### src/rtl/cpu_types_pkg.sv
// Shared CPU types: instruction word, icache address decode and FSM state.
package cpu_types_pkg;

  typedef logic [31:0] word_t;

  // Default geometry: 16 frames of one word each.
  localparam int IIDX_W = 4;
  localparam int ITAG_W = 32 - IIDX_W - 2;

  typedef struct packed {
    logic [ITAG_W-1:0] tag;
    logic [IIDX_W-1:0] idx;
    logic [1:0]        bytoff;
  } icachef_t;

  typedef enum logic {
    IDLE  = 1'b0,
    FETCH = 1'b1
  } icache_state_t;

endpackage

### src/rtl/icache.sv
// Direct-mapped, one-word-per-frame instruction cache with a single
// outstanding fill. Hits return data in the same cycle.
module icache
  import cpu_types_pkg::*;
#(
  parameter int SETS = 16
) (
  input  logic  CLK,
  input  logic  RST,
  input  logic  imemREN,
  input  word_t imemaddr,
  output logic  ihit,
  output word_t imemload,
  output logic  iREN,
  output word_t iaddr,
  input  logic  iwait,
  input  word_t iload
);

  localparam int IW = $clog2(SETS);
  localparam int TW = 30 - IW;

  icache_state_t state_q, state_d;
  word_t         miss_q, miss_d;

  logic [SETS-1:0] valid_q;
  logic [TW-1:0]   tag_q  [SETS];
  word_t           data_q [SETS];

  // Request decode; byte offset is irrelevant for a word-wide fetch.
  logic [IW-1:0] req_idx;
  logic [TW-1:0] req_tag;
  icachef_t      unused_req_f;
  assign req_idx      = imemaddr[IW+1:2];
  assign req_tag      = imemaddr[31:IW+2];
  assign unused_req_f = imemaddr;

  logic [IW-1:0] miss_idx;
  logic [TW-1:0] miss_tag;
  assign miss_idx = miss_q[IW+1:2];
  assign miss_tag = miss_q[31:IW+2];

  logic lookup_hit, fill;
  assign lookup_hit = valid_q[req_idx] && (tag_q[req_idx] == req_tag);
  // Reset wins over a completing fill.
  assign fill       = (state_q == FETCH) && !iwait && !RST;

  // State, miss address and valid bits: the only state needing reset.
  always_ff @(posedge CLK) begin
    if (RST) begin
      state_q <= IDLE;
      miss_q  <= '0;
      valid_q <= '0;
    end else begin
      state_q <= state_d;
      miss_q  <= miss_d;
      if (fill) valid_q[miss_idx] <= 1'b1;
    end
  end

  // Tag and data arrays are only meaningful under a set valid bit.
  always_ff @(posedge CLK) begin
    if (fill) begin
      tag_q[miss_idx]  <= miss_tag;
      data_q[miss_idx] <= iload;
    end
  end

  // Next state; the miss address is captured once and held through FETCH
  // so a redirect of imemaddr cannot corrupt the outstanding fill.
  always_comb begin
    state_d = state_q;
    miss_d  = miss_q;
    case (state_q)
      IDLE: if (imemREN && !lookup_hit) begin
        state_d = FETCH;
        miss_d  = {imemaddr[31:2], 2'b00};
      end
      FETCH: if (!iwait) state_d = IDLE;
      default: state_d = IDLE;
    endcase
  end

  // Outputs: hit path only in IDLE, memory request only in FETCH.
  always_comb begin
    ihit     = 1'b0;
    imemload = '0;
    iREN     = 1'b0;
    iaddr    = '0;
    case (state_q)
      IDLE: if (imemREN && lookup_hit) begin
        ihit     = 1'b1;
        imemload = data_q[req_idx];
      end
      FETCH: begin
        iREN  = 1'b1;
        iaddr = miss_q;
      end
      default: ;
    endcase
  end

endmodule

### config.mk
export PLATFORM = ihp-sg13g2
export DESIGN_NAME = icache
export DESIGN_NICKNAME = d
export VERILOG_FILES = /design/src/rtl/cpu_types_pkg.sv /design/src/rtl/icache.sv
export SDC_FILE = /design/constraint.sdc
export NUM_CORES = 1
export LEC_CHECK = 0
export ABC_AREA = 1
export BUFFER_PORTS_ARGS = -buffer_cell sg13g2_buf_2
export CORE_MARGIN = 30
export CORE_UTILIZATION = 58
export CTS_CLUSTER_DIAMETER = 30
export DETAILED_ROUTE_END_ITERATION = 12
export PLACE_DENSITY_LB_ADDON = 0.3
export SETUP_SLACK_MARGIN = 0.5
export SYNTH_ARGS = -nofsm -noshare
export SYNTH_HDL_FRONTEND = slang
export SYNTH_SLANG_ARGS = --single-unit
### constraint.sdc
create_clock -name CLK -period 3.31 [get_ports CLK]
set_input_delay 0.4965 -clock CLK [delete_from_list [all_inputs] [get_ports CLK]]
set_output_delay 0.4965 -clock CLK [all_outputs]
set_load 0.005 [all_outputs]
; Yosys cells after proc, flatten, opt, wreduce, memory -nomap -nowiden
; Memories as Yosys holds them, arrays and structs flattened.
; Cells that the tools add are included.
[word_totals]
ff_bits = 47
mem_bits_rw = 928
inputBits = 68
output_inout_bits = 66
word_cells = 36
memories = 2
[classes]
n_lt_le_gt_ge = 3
n_eq_ne = 1
n_mux = 15
bitwise = 2
n_reduce_logical = 10
[memory_table]
columns = memory, depth, width, read_ports, rd_ports_with_merged_regs, write_ports, line_no
row1 = data_q, 16, 32, 1, 0, 1, icache.sv:28  ; word_t data_q [SETS];
row2 = tag_q, 16, 26, 1, 0, 1, icache.sv:27  ; logic [TW-1:0] tag_q [SETS];
[op_table]
columns = cell, n
row1 = $mux W32, 3
row2 = $eq A26 B26 Y1, 1
row3 = $or A16 B16 Y16, 1
row4 = $lt A4 B5 Y1 const B, 2
row5 = $mux W1, 9
row6 = $logic_and A1 B1 Y1, 6
row7 = $bmux W1 S4, 1
row8 = $demux W1 S4, 1
row9 = $ge A4 B1 Y1 const B, 1
row10 = $logic_not A1 Y1, 3
row11 = $pmux W1 S2, 1
row12 = $reduce_and A2 Y1, 1
row13 = $not A1 Y1, 1

; Longest topological paths before layout
; Gate-level depths: netlist (run 1).
[depth]
depth_word = 7
ltp_mapped = 23

; Least setup slack after synthesis (run 1)
; No wires, ideal clock.
[synth_timing]
path_type = in2out
from = input port imemaddr[4]
to = output port imemload[11]
arrival_time_ps = 1838
setup_slack_ps = 975
path_stages = 20
path_buffers = 6
cell_sequence = buf_16 > inv_8 > buf_16 > buf_16 > buf_16 > nand2_2 > nand3_1 > nand3_1 > nand3_1 > nand2_2 > nor2_2 > nor2_2 > nand3_1 > nor3_2 > nand2_2 > nor2_2 > nand3_1 > buf_4 > buf_16 > nor2_2
[synth_via]
elab_chain_cells = 6
elab_cells_between_ends = 9
classes_between = eq/ne (1) / mux (4) / reduce/logical (2) / memory (2)
[synth_rtl]
columns = item, line_no
row1 = from (decl), icache.sv:11  ; input word_t imemaddr,
row2 = $mem_v2 Z16 W26 or $bmux W1 S4 (tied branches), --
row3 = $eq A26 B26 Y1 or $mux W1 (tied branches), icache.sv:44  ; assign lookup_hit = valid_q[req_idx] && (tag_q[req_idx] == req_tag);
row4 = $logic_and A1 B1 Y1, icache.sv:44
row5 = $logic_and A1 B1 Y1, icache.sv:91  ; IDLE: if (imemREN && lookup_hit) begin
row6 = $mux W32 *, icache.sv:91
row7 = $mux W32 *, icache.sv:90  ; case (state_q)
row8 = to (decl), icache.sv:13  ; output word_t imemload,
; Every way passes the cells marked *; elsewhere a longest branch is shown, timed or not. The select of a mux whose other input is x is not followed.

; Worst setup path after layout (run 1)
[layout_timing]
from = input port imemaddr[4]
to = register miss_q[16]
[layout_via]
elab_chain_cells = 6
elab_cells_between_ends = 8
classes_between = eq/ne (1) / mux (2) / reduce/logical (4) / memory (1)
[layout_rtl]
columns = item, line_no
row1 = $mem_v2 Z16 W26 or $bmux W1 S4 (tied branches), --
row2 = $eq A26 B26 Y1 or $mux W1 (tied branches), icache.sv:44
row3 = $logic_and A1 B1 Y1 *, icache.sv:44
row4 = $logic_not A1 Y1 *, icache.sv:75  ; IDLE: if (imemREN && !lookup_hit) begin
row5 = $logic_and A1 B1 Y1 *, icache.sv:75
row6 = $reduce_and A2 Y1 (no source line) *, --
row7 = to (signal assigned), icache.sv:56  ; miss_q <= miss_d;
row8 = to (decl), icache.sv:24  ; word_t miss_q, miss_d;
; Marks and branches as above.
; A chain may end at the register's enable or synchronous reset.

==> impl_metrics.env, run 1 <==
export IMPL_synth_sequential_area_ratio_pct=53.88
export IMPL_vias=47050
export IMPL_violations_in_the_final_reports="max-fanout violations"
export IMPL_boundaryPins=134
export IMPL_row_count=103
export IMPL_clk_pin_slew_ns=0.02
export IMPL_syn2layout_area_growth_pct=33.45
export IMPL_drive_above_1_share_pct=12.36
export IMPL_synth_top_area_share_pct=53.88
export IMPL_distinct_cell_type_count_of_the_synthesized_netlist=33
export IMPL_postSynth_topFlopCell="sg13g2_dfrbpq_1"
export IMPL_skew_pair_late_insertion_delay_ns=0.43
export IMPL_syn_cell_area_sq_um=88650
export IMPL_clock_skew_final_ns=0.01922
export IMPL_synth_area_top_cells="sg13g2_dfrbpq_1 54%, sg13g2_o21ai_1 13%, sg13g2_nand2_1 11%"
export IMPL_clkSinkCount=975
export IMPL_synth_warning_count=1
export IMPL_regToRegSetupSlack_ns=0.25
export IMPL_vias_per_cell=6.108
export IMPL_drt_pass1_iter_count=5
export IMPL_maxCapViolCount=0
export IMPL_pins_over_their_fanout_limit=1
export IMPL_critical_path_reg2reg_endpoint="miss_q[16]"
export IMPL_clock_tree_root_cell="sg13g2_buf_16"
export IMPL_dp_cells=7101
export IMPL_critPathArrivalTime_ns=3.51
export IMPL_syn_area_per_cell_sq_um=15.51
export IMPL_clock_tree_htree_level_count=6
export IMPL_grt_pass1_vias=44730
export IMPL_hold_class="input pin to register"
export IMPL_drc_errors=0
export IMPL_tap_cells=0
export IMPL_crit_path_capture_type="register"
export IMPL_setup_violations_final=0
export IMPL_placement_io_buffers=129
export IMPL_wl_per_cell_microns=28.51
export IMPL_path_common_cell="sg13g2_buf_1"
export IMPL_die_width_microns=451.0
export IMPL_route_final_wire_length_microns=219600
export IMPL_synth_largest_area_cell="sg13g2_dfrbpq_1"
export IMPL_combined_global_route_utilization_of_all_metal_layers_pct=13.36
export IMPL_power_ir_vdd_worst_uv=12910
export IMPL_cp_max_fo=8
export IMPL_worst_r2r_path_depth=36
export IMPL_num_antenna_cells=0
export IMPL_postSynthRegisterBits=975
export IMPL_post_route_min_period_ns=3.211
export IMPL_slowest_delay_ns=0.12
export IMPL_finalWeightedCongestion=0.4924
export IMPL_total_leakage_power_uw=3.215
export IMPL_place_hpwl_microns=142400
export IMPL_worstHoldPathCells=2
export IMPL_tritoncts_num_buffers=349
export IMPL_grt_pass1_wl_microns=326600
export IMPL_worst_endpoint_required_ns=3.61
export IMPL_drv_slew=0
export IMPL_critical_path_class="input pin to register"
export IMPL_initial_utilization_pct=58.35
export IMPL_detailed_place_area_sq_um=97160
export IMPL_detail_route_iter0_violations=3704
export IMPL_post_route_period_util_pct=97.02
export IMPL_initial_antenna_violation_count=0
export IMPL_core_area_sq_um=151900
export IMPL_timing_critical_path_from_type="input pin"
export IMPL_fin_util_pct=77.86
export IMPL_crit_slowest_cell="sg13g2_buf_8"
export IMPL_r2r_start="tag_q[15][14]"
export IMPL_die_area_sq_um=203400
export IMPL_final_cell_count_no_fill=7703
export IMPL_final_net_count=7572
export IMPL_cts_root_to_sink_buffers=4
export IMPL_grt_setup_unrepaired="true"
export IMPL_maxClockFrequency_mhz=311.4
export IMPL_timing_hold_worst_start="RST"
export IMPL_antenna_violating_nets_post_route=0
export IMPL_die_height_microns=451.0
export IMPL_final_hold_viols=0
export IMPL_status="complete, but fails checks"
export IMPL_timing_max_slew_rel_slack_pct=78.50
export IMPL_tritoncts_clock_tree="done"
export IMPL_worst_slew_pin_slew_ns=0.5392
export IMPL_timing_setup_tns_ns=0
export IMPL_fillers=5548
export IMPL_power_density_cell_area_nw_per_um2=365.7
export IMPL_largest_net_degree_at_the_start_of_global_routing=17
export IMPL_final_area_sq_um=118300
export IMPL_synth_cells_most_frequent="1291 x sg13g2_nand2_1, 1223 x sg13g2_o21ai_1, 975 x sg13g2_dfrbpq_1"
export IMPL_worst_hold_path_endpoint="valid_q[3]"
export IMPL_post_synth_inst_count=5714
export IMPL_global_route_overflow_total=0
export IMPL_post_synth_top_count_cell="sg13g2_nand2_1"
-- where the power goes --
| part | switching, uW | internal, uW |
|---|---|---|
| clock network | 6070 | 17700 |
| logic | 1340 | 771 |
| registers | 302 | 17100 |
| total | 7710 | 35500 |
-- cells in the final DEF (no fill, tap or decap), types with 66 or more instances in the layout --
cell	count
sg13g2_buf_2	204
sg13g2_nand2_1	1275
sg13g2_dfrbpq_1	975
sg13g2_nand2b_1	176
sg13g2_buf_8	70
sg13g2_nand2_2	66
sg13g2_buf_16	405
sg13g2_nor2_1	175
sg13g2_o21ai_1	1223
sg13g2_inv_1	426
sg13g2_inv_2	81
sg13g2_tiehi	975
sg13g2_nand3_1	399
sg13g2_a21oi_1	290
sg13g2_buf_1	666
-- worst max-delay path by stage --
stage	from	end	slack, ns	cells past startpoint
global placement	imemaddr[2]	imemload[13]	0.04	15
CTS	imemaddr[4]	imemload[8]	0.36	20
floorplan	imemaddr[4]	imemload[11]	0.98	20
detailed placement	imemaddr[2]	imemload[12]	0.03	15
finish	imemaddr[4]	miss_q[16]	0.1	40
global route	imemaddr[4]	imemload[7]	0.07	20
-- registers in the layout (all words and copies together) (netlist names) --
name,count
tag_q,416
state_q,1
data_q,512
valid_q,16
miss_q,30
-- layer usage --
layer	track usage (%)	vias to the layer above	routed length [microns]
Metal1	-	22340	-
Metal4	1.149	44	21350
Metal5	0.03326	-	416
Metal2	34.68	21880	111700
Metal3	19.19	2787	86170
-- cells by family (layout without fill, tap and decap cells) --
kind of cell              Yosys count  after routing  synth area share (%)
AOI/OAI and AO/OA                1529           1529                 15.67
xor gates and xnor gates            5              5               0.08187
buffers and inverters             893           1907                 9.034
DFF                               975            975                 53.88
muxes                              18             18                0.3684
other                               2            977               0.01637
and+or+nand+nor                  2292           2292                 20.95
-- per-stage QoR --
step	power, uW	setup slack (ns)	hold WS, ns
final	43260	0.09875	0.2458
after global routing	44020	0.07190	0.1558
after CTS	42960	0.3575	0.1552
after detailed placement	19250	0.02594	0.2788
after global placement	19170	0.03761	0.2741
after floorplan	18770	0.9753	0.2655
-- final cells by class --
| type | instances | area [sq um] | area share [%] |
|---|---|---|---|
| Tie cell | 977 | 7091 | 5.994 |
| Clock inverter | 134 | 858.2 | 0.7254 |
| Timing Repair Buffer | 976 | 9172 | 7.753 |
| Inverter | 381 | 2166 | 1.831 |
| Sequential cell | 975 | 47760 | 40.37 |
| Multi-Input combinational cell | 3844 | 33030 | 27.92 |
| Clock buffer | 416 | 18220 | 15.40 |
-- critical path, delay by kind of cell --
family / cells / cell delay, ns
AO/OA/AOI/OAI: 1 / 0.06
buffers and inverters: 26 / 1.95
AND/OR/NAND/NOR: 13 / 1.01
-- what timing repair did --
item | in CTS | in global routing
endpoints found under the setup margin | 33 | 64
setup buffers | 37 | 15
pin swaps | 38 | 34
hold buffers | 0 | 0
resized for setup | 176 | 99
Note: power is estimated with default switching activity, not from simulation.
==> inputs of run 2 (changes only) <==
--- a/config.mk
+++ b/config.mk
@@ -11,7 +11,8 @@
 export CORE_UTILIZATION = 58
 export CTS_CLUSTER_DIAMETER = 30
 export DETAILED_ROUTE_END_ITERATION = 12
-export PLACE_DENSITY_LB_ADDON = 0.3
+export PLACE_DENSITY = 0.76
+export REMOVE_ABC_BUFFERS = 1
 export SETUP_SLACK_MARGIN = 0.5
 export SYNTH_ARGS = -nofsm -noshare
 export SYNTH_HDL_FRONTEND = slang
==> impl_metrics.env, run 2 (same netlist as run 1, synthesis figures left out) <==
export IMPL_maxCapViolCount=0
export IMPL_pins_over_their_fanout_limit=1
export IMPL_maxUsedRoutingLayer="Metal5"
export IMPL_detailroute_wirelength_metal4_microns=13660
export IMPL_clock_tree_htree_level_count=6
export IMPL_cts_root_to_sink_buffers=4
export IMPL_cp_top_family="buffers and inverters"
export IMPL_pwr_share_seq_pct=40.0
export IMPL_seq_area_sq_um=47760
export IMPL_critPathArrivalTime_ns=3.21
export IMPL_fillers=5807
export IMPL_grt_pass1_wl_microns=319400
export IMPL_metal3_wirelength_microns=91920
export IMPL_final_cell_count_no_fill=7734
export IMPL_clkSinkCount=975
export IMPL_syn2layout_area_growth_pct=33.68
export IMPL_combined_global_route_utilization_of_all_metal_layers_pct=13.10
export IMPL_drv_slew=0
export IMPL_area_taken_by_multi_input_logic_gates_sq_um=33000
export IMPL_maxClockFrequency_mhz=342.5
export IMPL_drive_above_1_share_pct=12.57
export IMPL_mostFrequentLayoutCells="1274 x sg13g2_nand2_1, 1223 x sg13g2_o21ai_1, 975 x sg13g2_dfrbpq_1, 975 x sg13g2_tiehi, 675 x sg13g2_buf_1"
export IMPL_num_antenna_cells=0
export IMPL_vias=45520
export IMPL_timing_setup_tns_ns=0
export IMPL_detailed_place_area_sq_um=97470
export IMPL_skew_pair_late_insertion_delay_ns=0.42
export IMPL_violations_in_the_final_reports="max-fanout violations"
export IMPL_clock_tree_root_cell="sg13g2_buf_16"
export IMPL_global_route_overflow_total=0
export IMPL_clk_pin_slew_ns=0.02
export IMPL_worst_slew_pin_slew_ns=1.087
export IMPL_antenna_violating_nets_post_route=0
export IMPL_drc_errors=0
export IMPL_pwr_share_comb_pct=4.7
export IMPL_path_common_cell="sg13g2_buf_1"
export IMPL_final_net_count=7585
export IMPL_slowest_delay_ns=0.15
export IMPL_detail_route_wirelength_metal2_microns=106900
export IMPL_row_count=103
export IMPL_final_common_cell="sg13g2_nand2_1"
export IMPL_tritoncts_clock_tree="done"
export IMPL_total_leakage_power_uw=3.158
export IMPL_switchingPower_uw=7626
export IMPL_timing_max_slew_rel_slack_pct=56.65
export IMPL_grt_pass1_vias=43830
export IMPL_timing_critical_path_from_type="input pin"
export IMPL_boundaryPins=134
export IMPL_part_of_the_total_power_dissipated_in_the_clock_network_pct=55.3
export IMPL_final_hold_viols=0
export IMPL_power_switching_share_pct=17.56
export IMPL_tritoncts_num_buffers=349
export IMPL_cell_internal_pwr_uw=35800
export IMPL_place_hpwl_microns=143600
export IMPL_placement_io_buffers=129
export IMPL_power_ir_vdd_worst_uv=34680
export IMPL_critPathBufInv=22
export IMPL_dp_cells=7115
export IMPL_worst_endpoint_required_ns=3.60
export IMPL_status="complete, but fails checks"
export IMPL_die_width_microns=451.0
export IMPL_die_area_sq_um=203400
export IMPL_route_final_wire_length_microns=212600
export IMPL_power_density_cell_area_nw_per_um2=366.4
export IMPL_largest_register="data_q"
export IMPL_core_area_sq_um=151900
export IMPL_largestRegisters="data_q x512, tag_q x416, miss_q x30"
export IMPL_wl_per_cell_microns=27.49
export IMPL_hold_class="input pin to register"
export IMPL_crit_path_capture_type="register"
export IMPL_clock_skew_final_ns=0.01649
export IMPL_post_route_period_util_pct=88.21
export IMPL_post_route_min_period_ns=2.920
export IMPL_drt_pass1_iter_count=5
export IMPL_crit_slowest_cell="sg13g2_nand3_1"
export IMPL_finalWeightedCongestion=0.4955
export IMPL_largest_register_ff_count=512
export IMPL_critical_path_class="input pin to register"
export IMPL_detail_route_iter0_violations=3106
export IMPL_cp_max_fo=8
export IMPL_largest_net_degree_at_the_start_of_global_routing=17
export IMPL_tap_cells=0
export IMPL_vias_per_cell=5.886
export IMPL_initial_antenna_violation_count=0
export IMPL_die_height_microns=451.0
export IMPL_final_area_sq_um=118500
export IMPL_initial_utilization_pct=58.35
export IMPL_setup_violations_final=0
export IMPL_grt_setup_unrepaired="true"
## run 2: timing repair
item / CTS / global route
hold buffers: 0 / 0
cloned: 0 / 0
setup endpoints to repair: 33 / 64
pin swaps: 22 / 41
setup buffers: 34 / 17
gates resized for setup: 101 / 93
## run 2: power groups by stage
stage / Sequential (uW) / Clock [uW] / Combinational (uW)
after detailed placement: 17400 / 0 / 1830
after global routing: 17400 / 24600 / 2270
final: 17300 / 24000 / 2050
after CTS: 17300 / 24000 / 1940
after global placement: 17400 / 0 / 1770
after floorplan: 17300 / 0 / 1170
## run 2: area by class of cell
cell class | count | share of cell area [%]
sequential | 975 | 40.31
multi-input combinational | 3844 | 27.85
clock buffer | 423 | 15.59
timing repair buffer | 989 | 7.653
tie | 977 | 5.984
inverter | 381 | 1.814
clock inverter | 145 | 0.8115
## run 2: worst register-to-register path: cells and delay by family (launching register included)
kind	cells	stage delay [ns]
AND/OR/NAND/NOR	15	1.06
flip-flops	1	0.18
buffers and inverters	17	1.25
## run 2: metal layers
| layer | track usage [%] | vias up |
|---|---|---|
| Metal1 | - | 22370 |
| Metal2 | 32.38 | 21170 |
| Metal3 | 20.62 | 1957 |
| Metal4 | 0.5590 | 22 |
| Metal5 | 0 | - |
## run 2: worst paths after layout
check            endpoint  depth (start not counted)  slack [ns]           from
min           valid_q[10]                          2        0.24            RST
max            miss_q[12]                         36        0.39    imemaddr[2]
max reg2reg    miss_q[12]                         32        0.70  tag_q[14][14]
min reg2reg  data_q[0][3]                          2        0.28   data_q[0][3]
## run 2: through the flow
step / power [uW] / worst slack, ns / hold WS, ns / utilization [%]
3_5_place_dp: 19260 / 0.04835 / 0.2786 / 64.15
2_1_floorplan: 18520 / -1.339 / 0.2655 / -
5_1_grt: 44230 / 0.2189 / 0.1760 / 77.99
6_report: 43420 / 0.3901 / 0.2388 / 77.99
3_3_place_gp: 19180 / 0.1020 / 0.2746 / 64.14
4_1_cts: 43260 / 0.3981 / 0.1550 / 77.55
==> inputs of run 3 (changes only) <==
--- a/config.mk
+++ b/config.mk
@@ -14,6 +14,7 @@
 export PLACE_DENSITY = 0.76
 export REMOVE_ABC_BUFFERS = 1
 export SETUP_SLACK_MARGIN = 0.5
+export SLEW_MARGIN = 20
 export SYNTH_ARGS = -nofsm -noshare
 export SYNTH_HDL_FRONTEND = slang
 export SYNTH_SLANG_ARGS = --single-unit
==> constraint.sdc (replaced) <==
create_clock -name CLK -period 3.31 [get_ports CLK]
set_input_delay 0.4965 -clock CLK [delete_from_list [all_inputs] [get_ports CLK]]
set_output_delay 0.4965 -clock CLK [all_outputs]
set_load 0.1 [all_outputs]
==> impl_metrics.env, run 3 (same netlist as run 1, synthesis figures left out) <==
export IMPL_status="complete, but fails checks"
export IMPL_violations_in_the_final_reports="max-fanout violations"
export IMPL_worst_path_depth=22
export IMPL_critPathBufInv=10
export IMPL_detail_route_iter0_violations=3467
export IMPL_syn2layout_area_growth_pct=35.12
export IMPL_tritoncts_clock_tree="done"
export IMPL_vias_per_cell=5.901
export IMPL_maxClockFrequency_mhz=329.3
export IMPL_initial_antenna_violation_count=0
export IMPL_timing_max_slew_rel_slack_pct=68.79
export IMPL_largestRegisters="data_q x512, tag_q x416, miss_q x30"
export IMPL_crit_path_capture_type="output pin"
export IMPL_worst_endpoint_required_ns=2.81
export IMPL_skew_pair_late_insertion_delay_ns=0.43
export IMPL_post_route_period_util_pct=91.75
export IMPL_maxCapViolCount=0
export IMPL_clock_skew_final_ns=0.01289
export IMPL_grt_setup_unrepaired="true"
export IMPL_power_ir_vdd_worst_uv=13690
export IMPL_drt_pass1_iter_count=5
export IMPL_die_width_microns=451.0
export IMPL_crit_start="imemaddr[2]"
export IMPL_drv_slew=0
export IMPL_clkSinkCount=975
export IMPL_list_of_cells_traversed_by_the_critical_path="buf_8 > buf_16 > buf_8 > buf_8 > buf_8 > nor2_1 > nor2_1 > nand2_1 > nand3_1 > nand3_1 > buf_1 > a21oi_2 > nor2_1 > nand3_1 > nand3b_1 > nor2_2 > nand3_1 > buf_4 > buf_16 > buf_16 > nor2_2 > buf_16"
export IMPL_hold_class="input pin to register"
export IMPL_worst_r2r_path_depth=7
export IMPL_placement_io_buffers=129
export IMPL_post_route_min_period_ns=3.037
export IMPL_clk_pin_slew_ns=0.02
export IMPL_place_hpwl_microns=144100
export IMPL_detailroute_wirelength_metal4_microns=14750
export IMPL_holdBufCountCts=0
export IMPL_worst_slew_pin_slew_ns=0.7825
export IMPL_cp_max_fo=8
export IMPL_die_height_microns=451.0
export IMPL_final_hold_viols=0
export IMPL_antenna_violating_nets_post_route=0
export IMPL_tap_cells=0
export IMPL_place_ws_ns=-0.1688
export IMPL_critical_path_class="input pin to output pin"
export IMPL_tritoncts_num_buffers=354
export IMPL_drc_errors=0
export IMPL_power_density_cell_area_nw_per_um2=369.3
export IMPL_row_count=103
export IMPL_fillers=5679
export IMPL_r2r_start="state_q"
export IMPL_total_leakage_power_uw=3.132
export IMPL_finalWeightedCongestion=0.5006
export IMPL_initial_utilization_pct=58.35
export IMPL_route_final_wire_length_microns=213200
export IMPL_crit_slowest_cell="sg13g2_nand3_1"
export IMPL_final_net_count=7557
export IMPL_timing_critical_path_from_type="input pin"
export IMPL_mostFrequentLayoutCells="1282 x sg13g2_nand2_1, 1223 x sg13g2_o21ai_1, 975 x sg13g2_dfrbpq_1, 975 x sg13g2_tiehi, 663 x sg13g2_buf_1"
export IMPL_die_area_sq_um=203400
export IMPL_global_route_overflow_total=0
export IMPL_maxUsedRoutingLayer="Metal5"
export IMPL_pins_over_their_fanout_limit=1
export IMPL_hold_worst_slack_ns=0.2327
export IMPL_slowest_delay_ns=0.13
export IMPL_detail_route_wirelength_metal2_microns=106300
export IMPL_core_area_sq_um=151900
export IMPL_largest_register_ff_count=512
export IMPL_finalWorstSetupSlack_ns=0.2730
export IMPL_boundaryPins=134
export IMPL_grt_pass1_vias=44250
export IMPL_grt_pass1_wl_microns=321200
export IMPL_critPathArrivalTime_ns=2.54
export IMPL_drive_above_1_share_pct=12.44
export IMPL_finalPower_uw=44230
export IMPL_worstHoldPathCells=2
export IMPL_largest_net_degree_at_the_start_of_global_routing=17
export IMPL_clock_tree_htree_level_count=6
export IMPL_final_common_cell="sg13g2_nand2_1"
export IMPL_num_antenna_cells=0
export IMPL_setup_violations_final=0
export IMPL_metal3_wirelength_microns=91830
export IMPL_timing_hold_worst_start="RST"
export IMPL_cp_top_family="simple AND/OR/NAND/NOR gates"
export IMPL_cts_root_to_sink_buffers=4
export IMPL_largest_register="data_q"
export IMPL_vias=45520
export IMPL_wl_per_cell_microns=27.63
export IMPL_combined_global_route_utilization_of_all_metal_layers_pct=13.20
export IMPL_clock_tree_root_cell="sg13g2_buf_16"
-- run 3: worst paths after layout --
path                   endpoint  slack, ns
setup / recovery   imemload[30]       0.27
hold / removal          state_q       0.23
setup reg to reg  data_q[12][4]       0.72
hold reg to reg   data_q[9][26]       0.28
-- run 3: layer usage --
layer,vias up,track usage [%]
Metal5,-,0.004989
Metal4,33,0.7630
Metal3,2068,20.78
Metal2,21100,32.39
Metal1,22320,-
-- run 3: stage by stage --
stage	cells	area (sq um)	util (%)	TNS, ns
global route	7714	119800	78.83	0
detailed placement	7114	98620	64.91	-3.404
global placement	7113	98620	64.91	0
finish	7714	119800	78.83	0
CTS	7707	119500	78.63	0
floorplan	6177	89860	-	-457.62
-- run 3: area by class of cell --
type	instances	area [sq um]	share of cell area [%]
timing repair buffer	956	9660	8.065
clock inverter	142	947.1	0.7907
tie	977	7091	5.920
clock buffer	439	19170	16.01
sequential	975	47760	39.88
inverter	381	2159	1.803
multi-input combinational	3844	32980	27.54
-- run 3: worst register-to-register path: stages (launching register included) --
cell and delay [ns]:
sg13g2_dfrbpq_1 0.33, sg13g2_inv_1 0.09, sg13g2_nor3_1 0.46, sg13g2_buf_1 0.25, sg13g2_nand2_1 0.65, sg13g2_buf_2 0.30, sg13g2_buf_1 0.21, sg13g2_o21ai_1 0.15
-- run 3: where the power goes --
group          internal, uW  switching [uW]
sequential            17100             289
clock                 18700            6170
combinational           723            1330
-- run 3: what timing repair did --
item                       4_1_cts  5_1_grt
pin swaps                       22       31
setup endpoints to repair       33       90
setup buffers                   12        7
resized for setup               93       57
